This design was run with a modified .lib file in place of the original IHP SG13G2 PDK's. Gate delays, capacitances and power were changed (see the excerpt below), so these are not the results of the original IHP SG13G2. The PDK's .lef, .gds and wire RC files are unchanged.

--- src/rtl/bus_mux_arbiter.sv ---
// Round-robin owner arbiter for the three-source tri-state bus mux.
// Inserts one dead turnaround cycle between owners and bounds contended hold time.
//
// state | meaning
// IDLE  | no owner, arbitrate on any request
// GRANT | one owner (index in last) drives the bus
// TURN  | one dead cycle between owners, then arbitrate like IDLE
module bus_mux_arbiter #(
    parameter int MAX_HOLD = 8
) (
    input  logic       clk,
    input  logic       rst_n,
    input  logic [2:0] req,
    output logic [2:0] grant,
    output logic [1:0] sel,
    output logic       busy,
    output logic       preempt
);

    localparam logic [1:0] IDLE  = 2'd0;
    localparam logic [1:0] GRANT = 2'd1;
    localparam logic [1:0] TURN  = 2'd2;

    localparam logic [7:0] CNT_MAX = 8'(MAX_HOLD - 1);

    logic [1:0] state;
    logic [1:0] last;
    logic [7:0] cnt;
    logic [1:0] cand_1;
    logic [1:0] cand_2;
    logic [1:0] cand_3;
    logic [1:0] winner;
    logic [2:0] others;

    function automatic logic [1:0] next_idx(input logic [1:0] x);
        return (x == 2'd2) ? 2'd0 : x + 2'd1;
    endfunction

    // Search starts just after the most recent owner, so it is always checked last.
    always_comb begin
        cand_1 = next_idx(last);
        cand_2 = next_idx(cand_1);
        cand_3 = next_idx(cand_2);
        winner = cand_3;
        if (req[cand_1]) begin
            winner = cand_1;
        end else if (req[cand_2]) begin
            winner = cand_2;
        end
        others = req & ~(3'b001 << last);
    end

    always_ff @(posedge clk) begin
        if (!rst_n) begin
            state   <= IDLE;
            last    <= 2'd2;
            cnt     <= 8'd0;
            grant   <= 3'b000;
            sel     <= 2'b11;
            busy    <= 1'b0;
            preempt <= 1'b0;
        end else begin
            preempt <= 1'b0;
            case (state)
                IDLE, TURN: begin
                    if (|req) begin
                        state <= GRANT;
                        last  <= winner;
                        cnt   <= 8'd0;
                        grant <= 3'b001 << winner;
                        sel   <= winner;
                        busy  <= 1'b1;
                    end else begin
                        state <= IDLE;
                        grant <= 3'b000;
                        sel   <= 2'b11;
                        busy  <= 1'b0;
                    end
                end
                GRANT: begin
                    if (!req[last]) begin
                        state <= TURN;
                        grant <= 3'b000;
                        sel   <= 2'b11;
                        busy  <= 1'b0;
                    end else if ((cnt == CNT_MAX) && (|others)) begin
                        state   <= TURN;
                        grant   <= 3'b000;
                        sel     <= 2'b11;
                        busy    <= 1'b0;
                        preempt <= 1'b1;
                    end else if (cnt != CNT_MAX) begin
                        cnt <= cnt + 8'd1;
                    end
                end
                default: begin
                    state <= IDLE;
                    grant <= 3'b000;
                    sel   <= 2'b11;
                    busy  <= 1'b0;
                end
            endcase
        end
    end

endmodule

--- config.mk ---
export PLATFORM = ihp-sg13g2
export DESIGN_NAME = bus_mux_arbiter
export DESIGN_NICKNAME = d
export VERILOG_FILES = /design/src/rtl/bus_mux_arbiter.sv
export SDC_FILE = /design/constraint.sdc
export NUM_CORES = 1
export LEC_CHECK = 0
export BUFFER_PORTS_ARGS = -buffer_cell sg13g2_buf_2
export CAP_MARGIN = 20
export CORE_AREA = 18 18 81 84
export DETAILED_ROUTE_END_ITERATION = 16
export DIE_AREA = 0 0 99 102
export LIB_FILES = /design/modified/sg13g2_stdcell_typ_1p20V_25C.lib
export PLACE_DENSITY = 0.69
export SLEW_MARGIN = 20
export SYNTH_ARGS = -nofsm -noshare
export SYNTH_HDL_FRONTEND = slang
export SYNTH_SLANG_ARGS = --single-unit
export TNS_END_PERCENT = 5
--- constraint.sdc ---
create_clock -name clk -period 1.76 [get_ports clk]
set_input_delay 0.176 -clock clk [delete_from_list [all_inputs] [get_ports clk]]
set_output_delay 0.176 -clock clk [all_outputs]
set_load 0.03 [all_outputs]
--- ihp-sg13g2_excerpts/config.mk ---
# Some lines of ihp-sg13g2/config.mk
# A value set with ?= is a default, which the design's own settings replace.
export DONT_USE_CELLS += \
sg13g2_lgcp_1 \
sg13g2_sighold \
sg13g2_slgcp_1 \
sg13g2_dfrbp_2
export CORE_MARGIN ?= 17.5
export PLACE_DENSITY ?= 0.65
export MIN_ROUTING_LAYER    ?= Metal2
export MAX_ROUTING_LAYER    ?= Metal5
--- ihp-sg13g2_excerpts/tech.lef ---
# Some lines of ihp-sg13g2/lef/sg13g2_tech.lef
LAYER Metal2
  TYPE ROUTING ;
  DIRECTION VERTICAL ;
  PITCH 0.48 ;
  WIDTH 0.20 ;
END Metal2
LAYER Metal3
  TYPE ROUTING ;
  DIRECTION HORIZONTAL ;
  PITCH 0.42 ;
  WIDTH 0.20 ;
END Metal3
LAYER Metal4
  TYPE ROUTING ;
  DIRECTION VERTICAL ;
  PITCH 0.48 ;
  WIDTH 0.20 ;
END Metal4
LAYER Metal5
  TYPE ROUTING ;
  DIRECTION HORIZONTAL ;
  PITCH 0.42 ;
  WIDTH 0.20 ;
END Metal5
# Some lines of ihp-sg13g2/lef/sg13g2_stdcell.lef
SITE CoreSite
  CLASS CORE ;
  SIZE 0.48 BY 3.78 ;
END CoreSite
--- ihp-sg13g2_excerpts/setRC.tcl ---
# Some lines of ihp-sg13g2/setRC.tcl
# Resistance in kohm and capacitance in pF, per um of wire. Final timing uses extracted values instead.
set_layer_rc -layer Metal2 -resistance 2.53519E-03 -capacitance 1.69121E-04
set_layer_rc -layer Metal3 -resistance 1.54329E-03 -capacitance 1.82832E-04
set_layer_rc -layer Metal4 -resistance 6.31424E-04 -capacitance 1.66454E-04
set_layer_rc -layer Metal5 -resistance 6.84051E-04 -capacitance 8.57431E-05
set_wire_rc -signal -resistance 2.07259E-03 -capacitance 1.73072E-04
set_wire_rc -clock -resistance 2.48603E-03 -capacitance 1.44812E-04
--- ihp-sg13g2_excerpts/modified/cells.lib ---
/* modified .lib: these are not the original PDK's values */
/* An excerpt, not the whole library; the values are the modified ones that the flow read. Cells:
   for some kinds of gate, the type with the most total area after synthesis of run 1. It also
   covers part of the worst setup path after layout of run 1. Some of that path's arcs have their
   delay table, with only the index points near the path's slews and loads. Of an arc's conditions,
   only those that set its delay on the path are kept. Further tables are examples, with their first
   few index points only. Everything else is left out. */
/* /design/modified/sg13g2_stdcell_typ_1p20V_25C.lib (modified) */
library (sg13g2_stdcell_typ_1p20V_25C) {
  delay_model : table_lookup;
  capacitive_load_unit (1,pf);
  leakage_power_unit : "1pW";
  time_unit : "1ns";
  voltage_unit : "1V";
  input_threshold_pct_fall : 50;
  input_threshold_pct_rise : 50;
  nom_voltage : 1.2;
  output_threshold_pct_fall : 50;
  output_threshold_pct_rise : 50;
  slew_lower_threshold_pct_fall : 20;
  slew_lower_threshold_pct_rise : 20;
  slew_upper_threshold_pct_fall : 80;
  slew_upper_threshold_pct_rise : 80;
  power_lut_template (POWER_7x7ds1) {
    variable_1 : input_transition_time;
    variable_2 : total_output_net_capacitance;
  }
  lu_table_template (TIMING_DELAY_7x7ds1) {
    variable_1 : input_net_transition;
    variable_2 : total_output_net_capacitance;
  }
  power_lut_template (passive_POWER_7x1ds1) {
    variable_1 : input_transition_time;
  }
  cell (sg13g2_a221oi_1) {
    area : 14.5152;
    pin (Y) {
      direction : "output";
      function : "!((A1*A2)+(B1*B2)+C1)";
      timing () {
        related_pin : "C1";
        timing_sense : negative_unate;
        timing_type : combinational;
        when : "(!A1 * !A2 * B1 * !B2)";
        cell_rise (TIMING_DELAY_7x7ds1) {
          index_1 ("0.0966, 0.174");
          index_2 ("0.001, 0.0234, 0.039");
          values ( \
            "0.152589, 0.444908, 0.640378", \
            "0.186889, 0.499742, 0.695014" \
          );
        }
      }
    }
    pin (A1) {
      direction : "input";
      capacitance : 0.0026699;
      rise_capacitance : 0.00264712;
      fall_capacitance : 0.00269266;
    }
    pin (A2) {
      direction : "input";
      capacitance : 0.00270222;
      rise_capacitance : 0.00274568;
      fall_capacitance : 0.00265877;
    }
    pin (B1) {
      direction : "input";
      capacitance : 0.00263208;
      rise_capacitance : 0.00262459;
      fall_capacitance : 0.00263956;
    }
    pin (B2) {
      direction : "input";
      capacitance : 0.00271853;
      rise_capacitance : 0.00277672;
      fall_capacitance : 0.00266035;
    }
    pin (C1) {
      direction : "input";
      capacitance : 0.00257031;
      rise_capacitance : 0.00264003;
      fall_capacitance : 0.00250059;
    }
  }
  cell (sg13g2_a22oi_1) {
    area : 10.8486;
    cell_leakage_power : 191.634;
    pin (Y) {
      direction : "output";
      function : "!((A1*A2)+(B1*B2))";
    }
    pin (A1) {
      direction : "input";
      capacitance : 0.00279325;
      rise_capacitance : 0.00277251;
      fall_capacitance : 0.00281399;
    }
    pin (A2) {
      direction : "input";
      capacitance : 0.00278612;
      rise_capacitance : 0.00283235;
      fall_capacitance : 0.0027399;
    }
    pin (B1) {
      direction : "input";
      capacitance : 0.00273408;
      rise_capacitance : 0.00285754;
      fall_capacitance : 0.00261063;
    }
    pin (B2) {
      direction : "input";
      capacitance : 0.00271385;
      rise_capacitance : 0.00277091;
      fall_capacitance : 0.0026568;
    }
  }
  cell (sg13g2_and2_1) {
    area : 9.072;
    cell_leakage_power : 177.517;
    pin (X) {
      direction : "output";
      function : "(A*B)";
      timing () {
        related_pin : "A";
        timing_sense : positive_unate;
        timing_type : combinational;
        cell_rise (TIMING_DELAY_7x7ds1) {
          index_1 ("0.0186, 0.0966, 0.174");
          index_2 ("0.001, 0.0234");
          values ( \
            "0.08022, 0.163449", \
            "0.11917, 0.203576", \
            "0.144729, 0.230136" \
          );
        }
      }
    }
    pin (A) {
      direction : "input";
      capacitance : 0.00231373;
      rise_capacitance : 0.00231538;
      fall_capacitance : 0.00231207;
    }
    pin (B) {
      direction : "input";
      capacitance : 0.00230787;
      rise_capacitance : 0.00235644;
      fall_capacitance : 0.00225929;
    }
  }
  cell (sg13g2_buf_2) {
    area : 9.072;
    cell_leakage_power : 223.3;
    pin (X) {
      direction : "output";
      function : "A";
      timing () {
        related_pin : "A";
        timing_sense : positive_unate;
        timing_type : combinational;
        cell_rise (TIMING_DELAY_7x7ds1) {
          index_1 ("0.174, 0.3294");
          index_2 ("0.001, 0.0468");
          values ( \
            "0.196614, 0.318016", \
            "0.255163, 0.383627" \
          );
        }
      }
    }
    pin (A) {
      direction : "input";
      capacitance : 0.00193825;
      rise_capacitance : 0.00197062;
      fall_capacitance : 0.00190588;
    }
  }
  cell (sg13g2_dfrbpq_1) {
    area : 48.9888;
    cell_leakage_power : 684.091;
    pin (Q) {
      direction : "output";
      function : "IQ";
      timing () {
        related_pin : "CLK";
        timing_sense : non_unate;
        timing_type : rising_edge;
        cell_rise (TIMING_DELAY_7x7ds1) {
          index_1 ("0.0186, 0.0966");
          index_2 ("0.001, 0.0234");
          values ( \
            "0.173506, 0.245927", \
            "0.21521, 0.288269" \
          );
        }
      }
    }
    pin (CLK) {
      direction : "input";
      capacitance : 0.00232653;
      rise_capacitance : 0.00249425;
      fall_capacitance : 0.00213085;
      internal_power () {
        rise_power (passive_POWER_7x1ds1) {
          index_1 ("0.0186, 0.0966, 0.174");
          values ( \
            "0.0199947, 0.0192955, 0.0193433" \
          );
        }
      }
    }
    pin (D) {
      direction : "input";
      capacitance : 0.00119248;
      rise_capacitance : 0.00118401;
      fall_capacitance : 0.00120096;
    }
    pin (RESET_B) {
      direction : "input";
      capacitance : 0.00427279;
      rise_capacitance : 0.00428114;
      fall_capacitance : 0.00426584;
    }
    ff (IQ,IQN) {
      clear : "RESET_B'";
      clocked_on : "CLK";
      next_state : "D";
    }
  }
  cell (sg13g2_inv_1) {
    area : 5.4432;
    cell_leakage_power : 62.3732;
    pin (Y) {
      direction : "output";
      function : "!(A)";
      timing () {
        related_pin : "A";
        timing_sense : negative_unate;
        timing_type : combinational;
        cell_rise (TIMING_DELAY_7x7ds1) {
          index_1 ("0.0186, 0.0966");
          index_2 ("0.001, 0.0234");
          values ( \
            "0.0310527, 0.128194", \
            "0.0601484, 0.192342" \
          );
        }
      }
    }
    pin (A) {
      direction : "input";
      capacitance : 0.00206456;
      rise_capacitance : 0.00210182;
      fall_capacitance : 0.00202731;
    }
  }
  cell (sg13g2_mux2_1) {
    area : 18.144;
    cell_leakage_power : 307.924;
    pin (X) {
      direction : "output";
      function : "(!S*A0)+(S*A1)";
      timing () {
        related_pin : "A0";
        timing_sense : positive_unate;
        timing_type : combinational;
        cell_rise (TIMING_DELAY_7x7ds1) {
          index_1 ("0.0186, 0.0966, 0.174");
          index_2 ("0.001, 0.0234");
          values ( \
            "0.0832059, 0.157582", \
            "0.120608, 0.195335", \
            "0.14606, 0.221728" \
          );
        }
      }
    }
    pin (A0) {
      direction : "input";
      capacitance : 0.00244688;
      rise_capacitance : 0.00248425;
      fall_capacitance : 0.00240951;
    }
    pin (A1) {
      direction : "input";
      capacitance : 0.00253846;
      rise_capacitance : 0.00257567;
      fall_capacitance : 0.00250124;
    }
    pin (S) {
      direction : "input";
      capacitance : 0.00444427;
      rise_capacitance : 0.004485;
      fall_capacitance : 0.00440355;
    }
  }
  cell (sg13g2_nand3_1) {
    area : 9.072;
    cell_leakage_power : 117.699;
    pin (Y) {
      direction : "output";
      function : "!(A*B*C)";
    }
    pin (A) {
      direction : "input";
      capacitance : 0.00233261;
      rise_capacitance : 0.00236175;
      fall_capacitance : 0.00230348;
    }
    pin (B) {
      direction : "input";
      capacitance : 0.00243769;
      rise_capacitance : 0.00252308;
      fall_capacitance : 0.0023523;
    }
    pin (C) {
      direction : "input";
      capacitance : 0.00241313;
      rise_capacitance : 0.0025112;
      fall_capacitance : 0.00231505;
    }
  }
  cell (sg13g2_nand3b_1) {
    area : 12.7008;
    pin (Y) {
      direction : "output";
      function : "!(!A_N*B*C)";
      timing () {
        related_pin : "A_N";
        timing_sense : positive_unate;
        timing_type : combinational;
        cell_fall (TIMING_DELAY_7x7ds1) {
          index_1 ("0.0186, 0.0966, 0.174, 0.3294");
          index_2 ("0.001, 0.0234, 0.039");
          values ( \
            "0.10813, 0.303961, 0.436477", \
            "0.152947, 0.348805, 0.481699", \
            "0.180527, 0.37649, 0.509652", \
            "0.220158, 0.415885, 0.548985" \
          );
        }
      }
    }
    pin (A_N) {
      direction : "input";
      capacitance : 0.00180027;
      rise_capacitance : 0.00182454;
      fall_capacitance : 0.001776;
    }
    pin (B) {
      direction : "input";
      capacitance : 0.0024082;
      rise_capacitance : 0.00249382;
      fall_capacitance : 0.00232258;
    }
    pin (C) {
      direction : "input";
      capacitance : 0.00242177;
      rise_capacitance : 0.00252003;
      fall_capacitance : 0.00232351;
    }
  }
  cell (sg13g2_nor2_1) {
    area : 7.2576;
    cell_leakage_power : 62.1926;
    pin (Y) {
      direction : "output";
      function : "!(A+B)";
      internal_power () {
        related_pin : "B";
        rise_power (POWER_7x7ds1) {
          index_1 ("0.0186, 0.0966, 0.174");
          index_2 ("0.001, 0.0234, 0.039");
          values ( \
            "0.00246908, 0.0029309, 0.00293367", \
            "0.00237688, 0.00265092, 0.00269018", \
            "0.0025472, 0.00262647, 0.00264752" \
          );
        }
      }
    }
    pin (A) {
      direction : "input";
      capacitance : 0.00243254;
      rise_capacitance : 0.00240974;
      fall_capacitance : 0.00245534;
    }
    pin (B) {
      direction : "input";
      capacitance : 0.00233525;
      rise_capacitance : 0.00239422;
      fall_capacitance : 0.00227627;
    }
  }
  cell (sg13g2_nor3_1) {
    area : 9.072;
    pin (Y) {
      direction : "output";
      function : "!(A+B+C)";
      timing () {
        related_pin : "C";
        timing_sense : negative_unate;
        timing_type : combinational;
        cell_fall (TIMING_DELAY_7x7ds1) {
          index_1 ("0.0966, 0.174, 0.3294");
          index_2 ("0.001, 0.0234, 0.039");
          values ( \
            "0.0640216, 0.161248, 0.210164", \
            "0.0807439, 0.207612, 0.265063", \
            "0.101518, 0.276615, 0.350834" \
          );
        }
      }
    }
    pin (A) {
      direction : "input";
      capacitance : 0.00240878;
      rise_capacitance : 0.0023761;
      fall_capacitance : 0.00244146;
    }
    pin (B) {
      direction : "input";
      capacitance : 0.00241781;
      rise_capacitance : 0.00241012;
      fall_capacitance : 0.0024255;
    }
    pin (C) {
      direction : "input";
      capacitance : 0.00231901;
      rise_capacitance : 0.00238094;
      fall_capacitance : 0.00225707;
    }
  }
  cell (sg13g2_o21ai_1) {
    area : 9.072;
    cell_leakage_power : 134.238;
    pin (Y) {
      direction : "output";
      function : "!((A1+A2)*B1)";
      timing () {
        related_pin : "A2";
        timing_sense : negative_unate;
        timing_type : combinational;
        cell_rise (TIMING_DELAY_7x7ds1) {
          index_1 ("0.0186, 0.0966");
          index_2 ("0.001, 0.0234");
          values ( \
            "0.0731047, 0.270455", \
            "0.109872, 0.31499" \
          );
        }
      }
      internal_power () {
        related_pin : "B1";
        rise_power (POWER_7x7ds1) {
          index_1 ("0.0186, 0.0966");
          index_2 ("0.001, 0.0234");
          values ( \
            "0.0022785, 0.00296946", \
            "0.00207216, 0.00265191" \
          );
        }
      }
    }
    pin (A1) {
      direction : "input";
      capacitance : 0.00232637;
      rise_capacitance : 0.00239028;
      fall_capacitance : 0.00226245;
    }
    pin (A2) {
      direction : "input";
      capacitance : 0.00230501;
      rise_capacitance : 0.002434;
      fall_capacitance : 0.00217603;
    }
    pin (B1) {
      direction : "input";
      capacitance : 0.00221464;
      rise_capacitance : 0.00227674;
      fall_capacitance : 0.00215255;
    }
  }
  cell (sg13g2_or2_1) {
    area : 9.072;
    cell_leakage_power : 90.767;
    pin (X) {
      direction : "output";
      function : "(A+B)";
      timing () {
        related_pin : "A";
        timing_sense : positive_unate;
        timing_type : combinational;
        cell_rise (TIMING_DELAY_7x7ds1) {
          index_1 ("0.0186, 0.0966");
          index_2 ("0.001, 0.0234, 0.039");
          values ( \
            "0.0631307, 0.137022, 0.185667", \
            "0.104754, 0.179231, 0.227936" \
          );
        }
      }
    }
    pin (A) {
      direction : "input";
      capacitance : 0.00232062;
      rise_capacitance : 0.00231174;
      fall_capacitance : 0.0023295;
    }
    pin (B) {
      direction : "input";
      capacitance : 0.00215929;
      rise_capacitance : 0.00220802;
      fall_capacitance : 0.00211055;
    }
  }
  cell (sg13g2_tiehi) {
    area : 7.2576;
    cell_leakage_power : 58.6468;
    pin (L_HI) {
      direction : "output";
      function : "1";
    }
  }
}
# results with the modified .lib
; After elaboration in Yosys (flattened, before gate mapping)
; Cells that the tools add are included.
[classes]
addsub = 4
multipliers = 0
div = 0
n_lt_le_gt_ge = 3
n_eq_ne = 12
shifts = 2
mux = 33
n_bitwise = 2
reduce_logical = 9
[ops]
columns = op, n
row1 = $mux W8, 4
row2 = $mux W2, 10
row3 = $pmux W8 S2, 1
row4 = $lt A2 B3 Y1 const B, 3
row5 = $mux W3, 3
row6 = $add A8 B1 Y8 const B, 1
row7 = $eq A2 B2 Y1 const B, 4
row8 = $eq A8 B3 Y1 const B, 1
row9 = $mux W1, 8
row10 = $ne A2 B2 Y1 const B, 4
row11 = $ne A8 B3 Y1 const B, 1
row12 = $pmux W2 S2, 2
row13 = $add A2 B1 Y2 const B, 3
row14 = $bmux W1 S2, 3
row15 = $pmux W3 S2, 1
row16 = $reduce_or A3 Y1, 2
row17 = $shl A1 B2 Y3 const A, 2
row18 = $reduce_and A5 Y1, 1
row19 = $and A3 B3 Y3, 1
row20 = $ne A3 B3 Y1 const B, 1
row21 = $not A3 Y3, 1
row22 = $reduce_and A3 Y1, 1
row23 = $eq A2 B1 Y1 const B, 1
row24 = $logic_not A2 Y1, 1
row25 = 5 further kinds, 5
[totals]
reg_bits = 19
latch_bits = 0
ramBits = 0
mem_bits_ro = 0
in_bits = 5
out_inout_bits = 7
elab_cells = 72
n_memories = 0

; Depth between registers and ports, before layout
; Gate-level depths: netlist of run 1.
[depth]
word_depth = 11
ltp_mapped = 7
depth_no_buf = 5

; Worst setup path after synthesis of run 1
; No wires, ideal clock.
[synth_path]
path_type = flip-flop to flip-flop
startpoint = reg state[0]
endpoint = reg cnt[3]
setup_ns = 0.159
arrival_time_ns = 1.240
t_required_ns = 1.601
slack_ns = 0.361
path_stages_with_launch = 7
path_buffers = 1
synth_period_minus_slack_ns = 1.399
cell_sequence = dfrbpq_1 nand2b_1 nor2_1 and4_1 buf_2 nand2b_1 a22oi_1
[synth_via]
elab_chain_cells = 4
word_cells_on_any_way = 11
classes_between = eq/ne: 6 / mux: 1 / reduce/logical: 4
[synth_rtl]
columns = element, line_no
row1 = start: declaration, 26  ; logic [1:0] state;
row2 = start signal: assignment, 55  ; state <= IDLE;
row3 = start signal: assignment, 67  ; state <= GRANT;
row4 = start signal: assignment, 74  ; state <= IDLE;
row5 = $eq A2 B2 Y1 / $logic_not A2 Y1 (equally long branches), 64  ; case (state)
row6 = $reduce_or A2 Y1, 64
row7 = $ne A2 B2 Y1 (no line) / $reduce_bool A2 Y1 (equally long branches), --
row8 = $reduce_and A5 Y1 (no line), --
row9 = end signal: assignment, 93  ; cnt <= cnt + 8'd1;
row10 = end: declaration, 28  ; logic [7:0] cnt;
; Several ways; a longest one is shown, not always the timed one.
; A chain may end at the register's enable or synchronous reset.

; Worst setup path after layout of run 1
[layout_path]
startpoint = reg cnt[0]
endpoint = reg sel[0]
[layout_via]
elab_chain_cells = 3
[layout_rtl]
columns = element, line_no
row1 = $eq A8 B3 Y1, 86  ; end else if ((cnt == CNT_MAX) && (|others)) begin
row2 = $logic_and A1 B1 Y1, 86
row3 = $ne A3 B3 Y1 (no line), --
row4 = end signal: assignment, 71  ; sel <= winner;
row5 = end: declaration, 15  ; output logic [1:0] sel,
; Every way passes these cells.

; Use of the excerpt's cells after synthesis of run 1
[synth_cells_by_type]
columns = lib_cell, n, area_um2
row1 = dfrbpq_1, 18, 881.8
row2 = o21ai_1, 14, 127.0
row3 = nor2_1, 16, 116.1
row4 = a22oi_1, 8, 86.8
row5 = nand3_1, 8, 72.6
row6 = inv_1, 10, 54.4
row7 = mux2_1, 3, 54.4
row8 = nor3_1, 6, 54.4
row9 = nand3b_1, 4, 50.8
row10 = and2_1, 4, 36.3
row11 = or2_1, 4, 36.3
row12 = buf_2, 3, 27.2
row13 = a221oi_1, 1, 14.5
row14 = tiehi, 1, 7.3
row15 = other types (11), 27, 263.1
row16 = all cells, 127, 1883.0

; Slew, load and delay along the final worst setup path of run 1
; With extracted wires. A load is pins plus wire; the timer also models wire resistance, so a delay can differ from the table's value at that load.
[layout_launch]
path_type = flip-flop to flip-flop
launch_clk_at_ns = 0.3348
[layout_arcs]
columns = lib_cell, pins, edges, wire_delay_in_ns, input_slew_ns, fanout, load_pF, cell_delay_ns, t_out_ns
row1 = dfrbpq_1, CLK -> Q, rise -> rise, 0.0000, 0.0945, 7, 0.0220, 0.2826, 0.6173
row2 = nand3_1, A -> Y, rise -> fall, 0.0002, 0.1072, 4, 0.0112, 0.1991, 0.8166
row3 = nand3b_1, A_N -> Y, fall -> fall, 0.0001, 0.1734, 3, 0.0092, 0.2517, 1.0684
row4 = a221oi_1, C1 -> Y, fall -> rise, 0.0000, 0.1667, 1, 0.0030, 0.2107, 1.2791
row5 = buf_2, A -> X, rise -> rise, 0.0000, 0.1857, 8, 0.0300, 0.2780, 1.5572
row6 = nor3_1, C -> Y, rise -> fall, 0.0004, 0.1236, 1, 0.0029, 0.0788, 1.6364
row7 = o21ai_1, A2 -> Y, fall -> rise, 0.0000, 0.0683, 1, 0.0041, 0.1244, 1.7607
[layout_path_end]
arrival_time_ns = 1.7608
t_required_ns = 1.9452
slack_ns = 0.1844

# results with the modified .lib
==> summary.md, run 1 <==
| Metric | Value |
|---|---|
| Largest net degree at the start of global routing | `9` |
| Commonest cells post-synth | `dfrbpq_1, nor2_1, o21ai_1, inv_1` |
| FILL cells | `241` |
| Xor and xnor area share after synthesis | `0` |
| PwrDens | `~640 nW/um^2` |
| Final worst slack | `0.1844 ns` |
| Vias in the first global route | `between 900 and 1000` |
| Tap cells | `0` |
| Distinct cell type count after synthesis | `25` |
| Net Sw Frac | `0.1101` |
| Clk sink count | `18` |
| Crit share post-route | `0.8952` |
| DRT antenna net count | `0` |
| Mapped Cells | `127` |
| Largest family of logic cells by synthesized area | `simple AND/OR/NAND/NOR gates` |
| Overall Power | `0.001389 W` |
| CTS tree | `done` |
| Num rows | `17` |
| Initial core utilization | `0.4697` |
| Mux cell area share after synthesis | `0.02891` |
| Outcome | `completed` |
| Switch Pwr | `between 0.00015 and 0.0002 W` |
| Worst-path fanout max | `8` |
| Share of layout cells above drive strength 1 | `0.1313` |
| RSZ-0062 raised after global routing | `false` |
| Cell Area, Synth | `1883 um^2` |
| Clock share of power | `0.169` |
| Register Area | `881.8 um^2` |
| Die W | `99 um` |
| CTS root buf | `buf_2` |
| Top cells by area, synth | `dfrbpq_1, o21ai_1, nor2_1` |
| Gp weighted congestion | `0.4355` |
| Crit path time final | `1.576 ns` |
| Grt total ovfl | `0` |
| Power Internal | `0.001236 W` |
| Nets@finish | `165` |
| Post-synthesis sequential area ratio | `0.4683` |
| Post-DP HPWL | `2406 um` |
| CTS Buffer Depth | `2` |
| Worst Path Arrival | `between 1.5 and 2 ns` |
| IO Count | `12` |
| Die area | `~10000 um^2` |
| Worst clock skew | `0.01193 ns` |
| Core area | `4010 um^2` |
| CP endpoint kind | `register` |
| Predominant post-synthesis flop cell | `dfrbpq_1` |
| Max rail drop VDD | `7.968 mV` |
| Fin. max-slew vios | `0` |
| Max-fanout violation count | `0` |
| First-pass GRT wire length | `between 5000 and 6000 um` |
| Drt wl/cell | `between 15 and 20 um` |
| Initial antenna violation count | `0` |
| Vias per inst | `a little under 6` |
| Maximum capacitance violations | `0` |
| Synth area leader | `dfrbpq_1` |
| GRT Overall Usage | `0.04735` |
| Final wirelength | `around 3100 um` |
| Port-buffer cells | `11` |
| Hold Vio Cnt, Final | `0` |
| # diodes | `0` |
| Slew @ Worst Pin | `between 0.3 and 0.4 ns` |
| Syn_area_per_cell | `14.83 um^2` |
| Seq pwr share | `0.748` |
| Vias | `932` |
| Yosys reg bits | `18` |
| DRT iter0 DRCs | `71` |
| # DRC | `0` |
| TNS Setup | `0 ns` |
| Worst skew pair latency | `0.33 ns` |
| Comb pwr share | `0.083` |
| Share of the synthesized area in the top cell type | `0.4683` |
| Crit start category | `register` |
| Compound-Gate Fraction of Synth Area | `0.1386` |
| Post-synthesis simple-gate area fraction | `0.3054` |
| LEAKAGE | `128.5 nW` |
| Clk slew on worst S/H paths | `0.09 ns` |
| WP data required | `1.95 ns` |
| Fmax achieved | `~630 MHz` |
| Area of the multi-input gates | `around 890 um^2` |
| Most numerous cell in the Yosys netlist | `dfrbpq_1` |
| Crit Path Class | `register to register` |
| Die Y-Extent | `102 um` |
| Num CTS Buffers | `5` |
| # H-tree levels | `2` |
| Slew headroom | `0.8650` |
| Endpoints failing setup | `0` |
| DR pass1 iterations | `4` |
| Area delta synth->final | `14.64%` |
| Hold Crit Class | `primary input to register` |
| Pre-CTS setup slack | `about 0.18 ns` |
| Yosys warns | `1` |
-- through the flow --
stage               utilization  hold slack, ns  instance area [um^2]  std cells
floorplan                     -          0.3191                  2007        144
global placement         0.5186          0.3464                  2079        153
detailed placement       0.5186          0.3420                  2079        153
CTS                      0.5371         0.07253                  2154        160
global route             0.5385         0.06603                  2159        160
finish                   0.5385         0.07657                  2159        160
-- worst paths after layout --
check	start	end	slack (ns)	cells past startpoint
worst max-delay path	cnt[0]	sel[0]	0.18	6
worst min-delay path	rst_n	sel[1]	0.08	2
worst max register to register	cnt[0]	sel[0]	0.18	6
worst min register to register	grant[1]	grant[1]	0.37	2
-- logic make-up (layout without fill, tap and decap cells) --
family          after synthesis  in the layout
flops                        18             18
other cells                   1             18
compound gates               26             26
simple gates                 64             64
mux                           3              3
buf+inv                      15             31
-- final cells by class --
class / instances / share of cell area
inverters: 10 / 0.02521
multi-input cells: 93 / 0.4143
clock buffers: 7 / 0.03445
flip-flops and latches: 18 / 0.4084
repair buffers: 14 / 0.05714
tie cells: 18 / 0.06050
-- cell usage in the layout (no fill, tap or decap), drive strengths merged, types with 3 or more instances in the layout --
cell type and n:
a21oi 3, a22oi 8, and2 4, buf 21, dfrbpq 18, inv 10
mux2 3, nand2 8, nand2b 5, nand3 8, nand3b 4, nor2 16
nor3 6, o21ai 14, or2 4, tiehi 18
-- critical path, stage by stage, from the launching register on --
cell and delay, ns:
dfrbpq_1 0.28, nand3_1 0.20, nand3b_1 0.25, a221oi_1 0.21, buf_2 0.28, nor3_1 0.08
o21ai_1 0.12
-- power by group through the flow --
stage / Clock (W) / Combinational [W] / Sequential [W]
floorplan: 0 / 0.0000776 / 0.00107
global placement: 0 / 0.000113 / 0.00106
detailed placement: 0 / 0.000113 / 0.00106
CTS: 0.000238 / 0.000114 / 0.00104
global route: 0.000257 / 0.000128 / 0.00104
finish: 0.000235 / 0.000115 / 0.00104
-- repair_timing --
action,CTS,global route
setup buffers,0,0
setup endpoints to repair,0,8
resized for setup,0,2
hold buffers,0,0
-- routing by layer --
metal | GRT usage | wire (um) | vias up
Metal1 | - | - | 501
Metal2 | 0.1138 | 1641 | 409
Metal3 | 0.07878 | 1368 | 22
Metal4 | 0 | 103 | 0
Metal5 | 0 | 0 | -
-- sequential cells by signal, summed over array words and instances (netlist names) --
signal   cells
cnt          8
grant        3
last         2
sel          2
state        2
preempt      1
No activity file was read; power rests on OpenSTA's default activity.
==> inputs of run 2 (changes only) <==
--- a/config.mk
+++ b/config.mk
@@ -11,7 +11,8 @@
 export DETAILED_ROUTE_END_ITERATION = 16
 export DIE_AREA = 0 0 99 102
 export LIB_FILES = /design/modified/sg13g2_stdcell_typ_1p20V_25C.lib
-export PLACE_DENSITY = 0.69
+export MAX_ROUTING_LAYER = Metal4
+export PLACE_DENSITY = 0.81
 export SLEW_MARGIN = 20
 export SYNTH_ARGS = -nofsm -noshare
 export SYNTH_HDL_FRONTEND = slang
# results with the modified .lib
==> run 2 against run 1 <==
Compared with the run above:
- die area did not move
- fmax shrank 0.82%
- critical endpoint is now cnt[3]
- clock power is 2% higher
==> summary.md, run 2 (same netlist as run 1, synthesis figures left out) <==
| Metric | Value |
|---|---|
| CTS root buf | `buf_2 (unchanged)` |
| Min Hold Slack | `0.1118 ns (was 0.07657 ns)` |
| Tap cells | `0 (unchanged)` |
| Dpl cells | `152 (was 153)` |
| PwrDens | `641.1 nW/um^2 (was 643.5 nW/um^2)` |
| Worst-path fanout max | `7 (was 8)` |
| Fmax achieved | `629.5 MHz (was 634.7 MHz)` |
| Core area | `4010 um^2 (unchanged)` |
| # diodes | `0 (unchanged)` |
| Hold-fix buffers at CTS | `0 (unchanged)` |
| Die area | `10100 um^2 (unchanged)` |
| DRT iter0 DRCs | `175 (was 71)` |
| Hold Vio Cnt, Final | `0 (unchanged)` |
| WP data required | `1.92 ns (was 1.95 ns)` |
| Pre-CTS setup slack | `0.01890 ns (was 0.1813 ns)` |
| Max reg flops | `8 (unchanged)` |
| Max rail drop VDD | `3.387 mV (was 7.968 mV)` |
| WP buf/inv | `0 (was 1)` |
| Vias per inst | `5.796 (was 5.825)` |
| Grt total ovfl | `0 (unchanged)` |
| # DRC | `0 (unchanged)` |
| Final wirelength | `3289 um (was 3113 um)` |
| Port-buffer cells | `11 (unchanged)` |
| Commonest non-fill, non-tap cells in the layout | `tiehi, buf_2, dfrbpq_1 (was dfrbpq_1, tiehi, buf_2)` |
| DR pass1 iterations | `4 (unchanged)` |
| Outcome | `completed (unchanged)` |
| Crit start category | `register (unchanged)` |
| Commonest non-fill, non-tap cell in the layout | `tiehi` |
| Regs by FF count | `cnt: 8 flops, grant: 3 flops (unchanged)` |
| Final Instance Area | `2177 um^2 (was 2159 um^2)` |
| Num rows | `17 (unchanged)` |
| Initial antenna violation count | `0 (unchanged)` |
| Worst skew pair latency | `0.33 ns (about the same)` |
| Crit Path Class | `register to register (unchanged)` |
| Metal4 Routed Length | `152 um (was 103 um)` |
| Slew @ Worst Pin | `0.2408 ns (was 0.3386 ns)` |
| Reg-to-Reg Start | `state[0] (was cnt[0])` |
| Endpoints failing setup | `0 (unchanged)` |
| Cell Chain, Critical Path | `nand2b_1 -> nor2_1 -> and4_1 -> nand2b_1 -> a22oi_1 (was nand3_1 -> nand3b_1 -> a221oi_1 -> buf_2 -> nor3_1 -> o21ai_1)` |
| IO Count | `12 (unchanged)` |
| Max layer used | `Metal4 (unchanged)` |
| # H-tree levels | `2 (unchanged)` |
| Drt wl/cell | `20.30 um (was 19.46 um)` |
| Clk sink count | `18 (unchanged)` |
| CP max-delay cell | `and4_1 (was dfrbpq_1)` |
| Final worst slack | `0.1713 ns (was 0.1844 ns)` |
| Crit share post-route | `0.9026 (was 0.8952)` |
| Initial core utilization | `0.4697 (unchanged)` |
| Non-filler cells, final | `162 (was 160)` |
| CTS tree | `done (unchanged)` |
| Fin. max-slew vios | `0 (unchanged)` |
| Crit path time final | `1.589 ns (was 1.576 ns)` |
| Cell mode on critical path | `nand2b_1` |
| DRT antenna net count | `0 (unchanged)` |
| Origin of the worst min-delay path | `rst_n (unchanged)` |
| Post-DP HPWL | `2513 um (was 2406 um)` |
| Maximum capacitance violations | `0 (unchanged)` |
| Largest stage delay, worst path | `0.37 ns (was 0.28 ns)` |
| Die Y-Extent | `102 um (unchanged)` |
| First-pass GRT wire length | `5529 um (was 5133 um)` |
| Largest delay share family, worst path | `simple AND/OR/NAND/NOR gates (unchanged)` |
| Slew headroom | `0.9040 (was 0.8650)` |
| Worst Path Arrival | `1.75 ns (was 1.76 ns)` |
| Hold Crit Class | `primary input to register (unchanged)` |
| Total length of routed Metal3 wires | `1384 um (was 1368 um)` |
| Vias | `939 (was 932)` |
| Max-fanout violation count | `0 (unchanged)` |
| Vias in the first global route | `927 (was 953)` |
| Share of layout cells above drive strength 1 | `0.1420 (was 0.1313)` |
| TNS Setup | `0 ns (unchanged)` |
| GRT Overall Usage | `0.07070 (was 0.04735)` |
| Routed length on Metal2 | `1751 um (was 1641 um)` |
| LEAKAGE | `128.2 nW (was 128.5 nW)` |
| CP endpoint kind | `register (unchanged)` |
| Die W | `99 um (unchanged)` |
| CTS Buffer Depth | `2 (unchanged)` |
| Area after DPL | `2072 um^2 (was 2079 um^2)` |
| Clk slew on worst S/H paths | `0.10 ns (was 0.09 ns)` |
| Worst clock skew | `0.01118 ns (was 0.01193 ns)` |
| Num CTS Buffers | `5 (unchanged)` |
| RSZ-0062 raised after global routing | `true (was false)` |
| Nets@finish | `167 (was 165)` |
| Most flop-heavy register | `cnt (unchanged)` |
| Largest net degree at the start of global routing | `9 (unchanged)` |
| Gp weighted congestion | `0.5439 (was 0.4355)` |
| Area delta synth->final | `15.61% (was 14.64%)` |
| Crit path from | `state[0] (was cnt[0])` |
==> run 2: final timing paths <==
| check | end | slack [ns] | depth (start not counted) |
|---|---|---|---|
| min | last[1] | 0.11 | 2 |
| min reg2reg | grant[1] | 0.38 | 2 |
| max | cnt[3] | 0.17 | 5 |
| max reg2reg | cnt[3] | 0.17 | 5 |
==> run 2: layer usage <==
| layer | track usage | up-vias |
|---|---|---|
| Metal1 | - | 504 |
| Metal3 | 0.07915 | 33 |
| Metal2 | 0.1307 | 402 |
| Metal4 | 0 | 0 |
| Metal5 | - | - |
==> run 2: cell type report <==
cell class                      count  area, um^2
Fill cell                         238        1833
Inverter                           10       54.43
Multi-Input combinational cell     93       894.5
Tie cell                           18       130.6
Sequential cell                    18       885.4
Timing Repair Buffer               16       137.9
Clock buffer                        7       74.39
==> run 2: where the power goes <==
group | switching (W) | internal [W]
logic | 0.0000596 | 0.0000586
registers | 0.0000127 | 0.00103
clock network | 0.0000852 | 0.000154
total | 0.000158 | 0.00124
==> run 2: through the flow <==
| step | utilization | power, W |
|---|---|---|
| after floorplan | - | 0.001146 |
| after global placement | 0.5167 | 0.001176 |
| after detailed placement | 0.5167 | 0.001178 |
| final | 0.5430 | 0.001396 |
| after global routing | 0.5430 | 0.001433 |
| after CTS | 0.5376 | 0.001396 |
==> run 2: repair_timing <==
| action | 4_1_cts | 5_1_grt |
|---|---|---|
| gates resized for setup | 0 | 3 |
| gates cloned | 0 | 0 |
| setup endpoints to repair | 2 | 11 |
| setup buffers | 1 | 2 |
==> inputs of run 3 (changes only) <==
--- a/config.mk
+++ b/config.mk
@@ -13,6 +13,7 @@
 export LIB_FILES = /design/modified/sg13g2_stdcell_typ_1p20V_25C.lib
 export MAX_ROUTING_LAYER = Metal4
 export PLACE_DENSITY = 0.81
+export REMOVE_ABC_BUFFERS = 1
 export SLEW_MARGIN = 20
 export SYNTH_ARGS = -nofsm -noshare
 export SYNTH_HDL_FRONTEND = slang
# results with the modified .lib
==> run 3 against run 2 <==
Compared with the run above:
- cell count fell by 1.9%
- register-to-register slack got worse by 0.03 ns
- die area did not move
- clock skew rose by 0.00089 ns
- first-iteration DRC count fell by 30%
- highest routed layer unchanged
- routed wire length fell by 4.2%
- power fell by 0.50%
- clock power barely moved
- non-clock buffer count fell by 3
==> summary.md, run 3 (same netlist as run 1, synthesis figures left out) <==
| Metric | Value |
|---|---|
| Clk slew on worst S/H paths | `0.09 ns (was 0.10 ns)` |
| DRT iter0 DRCs | `122 (was 175)` |
| Origin of the worst min-delay path | `rst_n (unchanged)` |
| Port-buffer cells | `11 (unchanged)` |
| GRT Overall Usage | `0.06595 (was 0.07070)` |
| Final worst slack | `0.1423 ns (was 0.1713 ns)` |
| Die Y-Extent | `102 um (unchanged)` |
| Worst skew pair latency | `0.32 ns (was 0.33 ns)` |
| Hold Crit Class | `primary input to register (unchanged)` |
| RSZ-0062 raised after global routing | `false (was true)` |
| TNS Setup | `0 ns (unchanged)` |
| First-pass GRT wire length | `5428 um (was 5529 um)` |
| Hold-fix buffers at CTS | `0 (unchanged)` |
| Max rail drop VDD | `3.579 mV (was 3.387 mV)` |
| PwrDens | `644.9 nW/um^2 (was 641.1 nW/um^2)` |
| CTS tree | `done (unchanged)` |
| # DRC | `0 (unchanged)` |
| R2r endpoint | `sel[0] (was cnt[3])` |
| Gp weighted congestion | `0.6057 (was 0.5439)` |
| Setup Buffers After CTS | `0 (was 1)` |
| Clock share of power | `0.170 (was 0.171)` |
| WP buf/inv | `1 (was 0)` |
| Cell Chain, Critical Path | `nand3_1 -> nand3b_1 -> a221oi_1 -> buf_2 -> nor3_1 -> o21ai_1 (was nand2b_1 -> nor2_1 -> and4_1 -> nand2b_1 -> a22oi_1)` |
| Commonest non-fill, non-tap cell in the layout | `tiehi (unchanged)` |
| Clk sink count | `18 (unchanged)` |
| Largest delay share family, worst path | `simple AND/OR/NAND/NOR gates (unchanged)` |
| Worst r2r path cells | `6 (was 5)` |
| Largest net degree at the start of global routing | `9 (unchanged)` |
| Most flop-heavy register | `cnt (unchanged)` |
| Worst clock skew | `0.01207 ns (was 0.01118 ns)` |
| CTS Buffer Depth | `2 (unchanged)` |
| Vias | `947 (was 939)` |
| Initial antenna violation count | `0 (unchanged)` |
| # diodes | `0 (unchanged)` |
| Crit start category | `register (unchanged)` |
| Max reg flops | `8 (unchanged)` |
| Post-DP HPWL | `2445 um (was 2513 um)` |
| CTS root buf | `buf_2 (unchanged)` |
| WP data required | `1.92 ns (about the same)` |
| Die area | `10100 um^2 (unchanged)` |
| Fmax achieved | `618.2 MHz (was 629.5 MHz)` |
| Num rows | `17 (unchanged)` |
| Hold Vio Cnt, Final | `0 (unchanged)` |
| Crit path from | `cnt[2] (was state[0])` |
| Drt wl/cell | `19.81 um (was 20.30 um)` |
| Slew @ Worst Pin | `0.3382 ns (was 0.2408 ns)` |
| Max-fanout violation count | `0 (unchanged)` |
| Regs by FF count | `cnt: 8 flops, grant: 3 flops (unchanged)` |
| CP max-delay cell | `nand3b_1 (was and4_1)` |
| DRT antenna net count | `0 (unchanged)` |
| Area delta synth->final | `14.35% (was 15.61%)` |
| Grt total ovfl | `0 (unchanged)` |
| Fin. max-slew vios | `0 (unchanged)` |
| Post-CTS sizing | `0 (unchanged)` |
| Worst-path fanout max | `8 (was 7)` |
| Crit path time final | `1.618 ns (was 1.589 ns)` |
| Pre-CTS setup slack | `0.1286 ns (was 0.01890 ns)` |
| Comb pwr share | `0.083 (was 0.085)` |
| Power Internal | `0.001236 W (was 0.001238 W)` |
| Net Sw Frac | `0.1099 (was 0.1129)` |
| Worst Path Arrival | `1.78 ns (was 1.75 ns)` |
| Die W | `99 um (unchanged)` |
| Vias per inst | `5.956 (was 5.796)` |
| DR pass1 iterations | `4 (unchanged)` |
| LEAKAGE | `128.9 nW (was 128.2 nW)` |
| Initial core utilization | `0.4697 (unchanged)` |
| Share of layout cells above drive strength 1 | `0.1384 (was 0.1420)` |
| IO Count | `12 (unchanged)` |
| Seq pwr share | `0.747 (was 0.744)` |
| Crit Path Class | `register to register (unchanged)` |
| Endpoints failing setup | `0 (unchanged)` |
| Switch Pwr | `0.0001526 W (was 0.0001575 W)` |
| Commonest non-fill, non-tap cells in the layout | `tiehi, buf_2, dfrbpq_1 (unchanged)` |
| Final wirelength | `3150 um (was 3289 um)` |
| Nets@finish | `164 (was 167)` |
| Largest stage delay, worst path | `0.28 ns (was 0.37 ns)` |
| Tap cells | `0 (unchanged)` |
| Worst R2R Setup Slack | `0.14 ns (was 0.17 ns)` |
| Reg-to-Reg Start | `cnt[2] (was state[0])` |
| Core area | `4010 um^2 (unchanged)` |
| Hold path depth | `2 (unchanged)` |
| Outcome | `completed (unchanged)` |
| Cell count along the critical path | `6 (was 5)` |
| Maximum capacitance violations | `0 (unchanged)` |
| Vias in the first global route | `936 (was 927)` |
| Slew headroom | `0.8651 (was 0.9040)` |
| Crit share post-route | `0.9191 (was 0.9026)` |
| CP endpoint kind | `register (unchanged)` |
| # H-tree levels | `2 (unchanged)` |
| Num CTS Buffers | `5 (unchanged)` |
| Hold path endpoint | `last[1] (unchanged)` |
[run 3: changes by cell type in the layout (fill, tap and decap cells not counted)]
cell      delta
nor2_2       -1
nand2_2      +1
nand2_1      -1
dfrbpq_2     -1
buf_1        -3
dfrbpq_1     +1
nor2_1       +1
[run 3: stage by stage]
stage | cells | cell area, um^2 | total power [W] | hold slack [ns] | utilization
final | 159 | 2154 | 0.001389 | 0.1268 | 0.5371
after global routing | 159 | 2154 | 0.001428 | 0.1022 | 0.5371
after CTS | 159 | 2146 | 0.001391 | 0.1135 | 0.5353
after detailed placement | 152 | 2072 | 0.001176 | 0.3462 | 0.5167
after floorplan | 139 | 1958 | 0.001138 | 0.2523 | -
after global placement | 152 | 2072 | 0.001173 | 0.3391 | 0.5167
[run 3: worst max path at each step]
stage,endpoint,slack (ns)
after global placement,grant[2],0.17
after CTS,sel[0],0.08
final,sel[0],0.14
after detailed placement,sel[0],0.13
after floorplan,grant[2],0.31
after global routing,sel[1],0.01
[run 3: layout make-up]
type | count | area (um^2)
clock buffers | 7 | 74.39
fillers | 237 | 1856
inverters | 10 | 54.43
multi-input cells | 93 | 894.5
flip-flops and latches | 18 | 883.6
tie cells | 18 | 130.6
repair buffers | 13 | 116.1
[run 3: power groups by stage]
| stage | logic [W] | registers [W] | clock network (W) |
|---|---|---|---|
| final | 0.000115 | 0.00104 | 0.000236 |
| after global routing | 0.000127 | 0.00104 | 0.000264 |
| after CTS | 0.000113 | 0.00104 | 0.000241 |
| after detailed placement | 0.000113 | 0.00106 | 0 |
| after global placement | 0.000111 | 0.00106 | 0 |
| after floorplan | 0.0000661 | 0.00107 | 0 |
[run 3: layer usage]
metal / up-vias / wire length, um / part of all wire / GRT usage
Metal2: 413 / 1748 / 0.55 / 0.1274
Metal5: - / 0 / 0 / -
Metal3: 31 / 1255 / 0.40 / 0.06949
Metal1: 503 / - / - / -
Metal4: 0 / 146 / 0.046 / 0
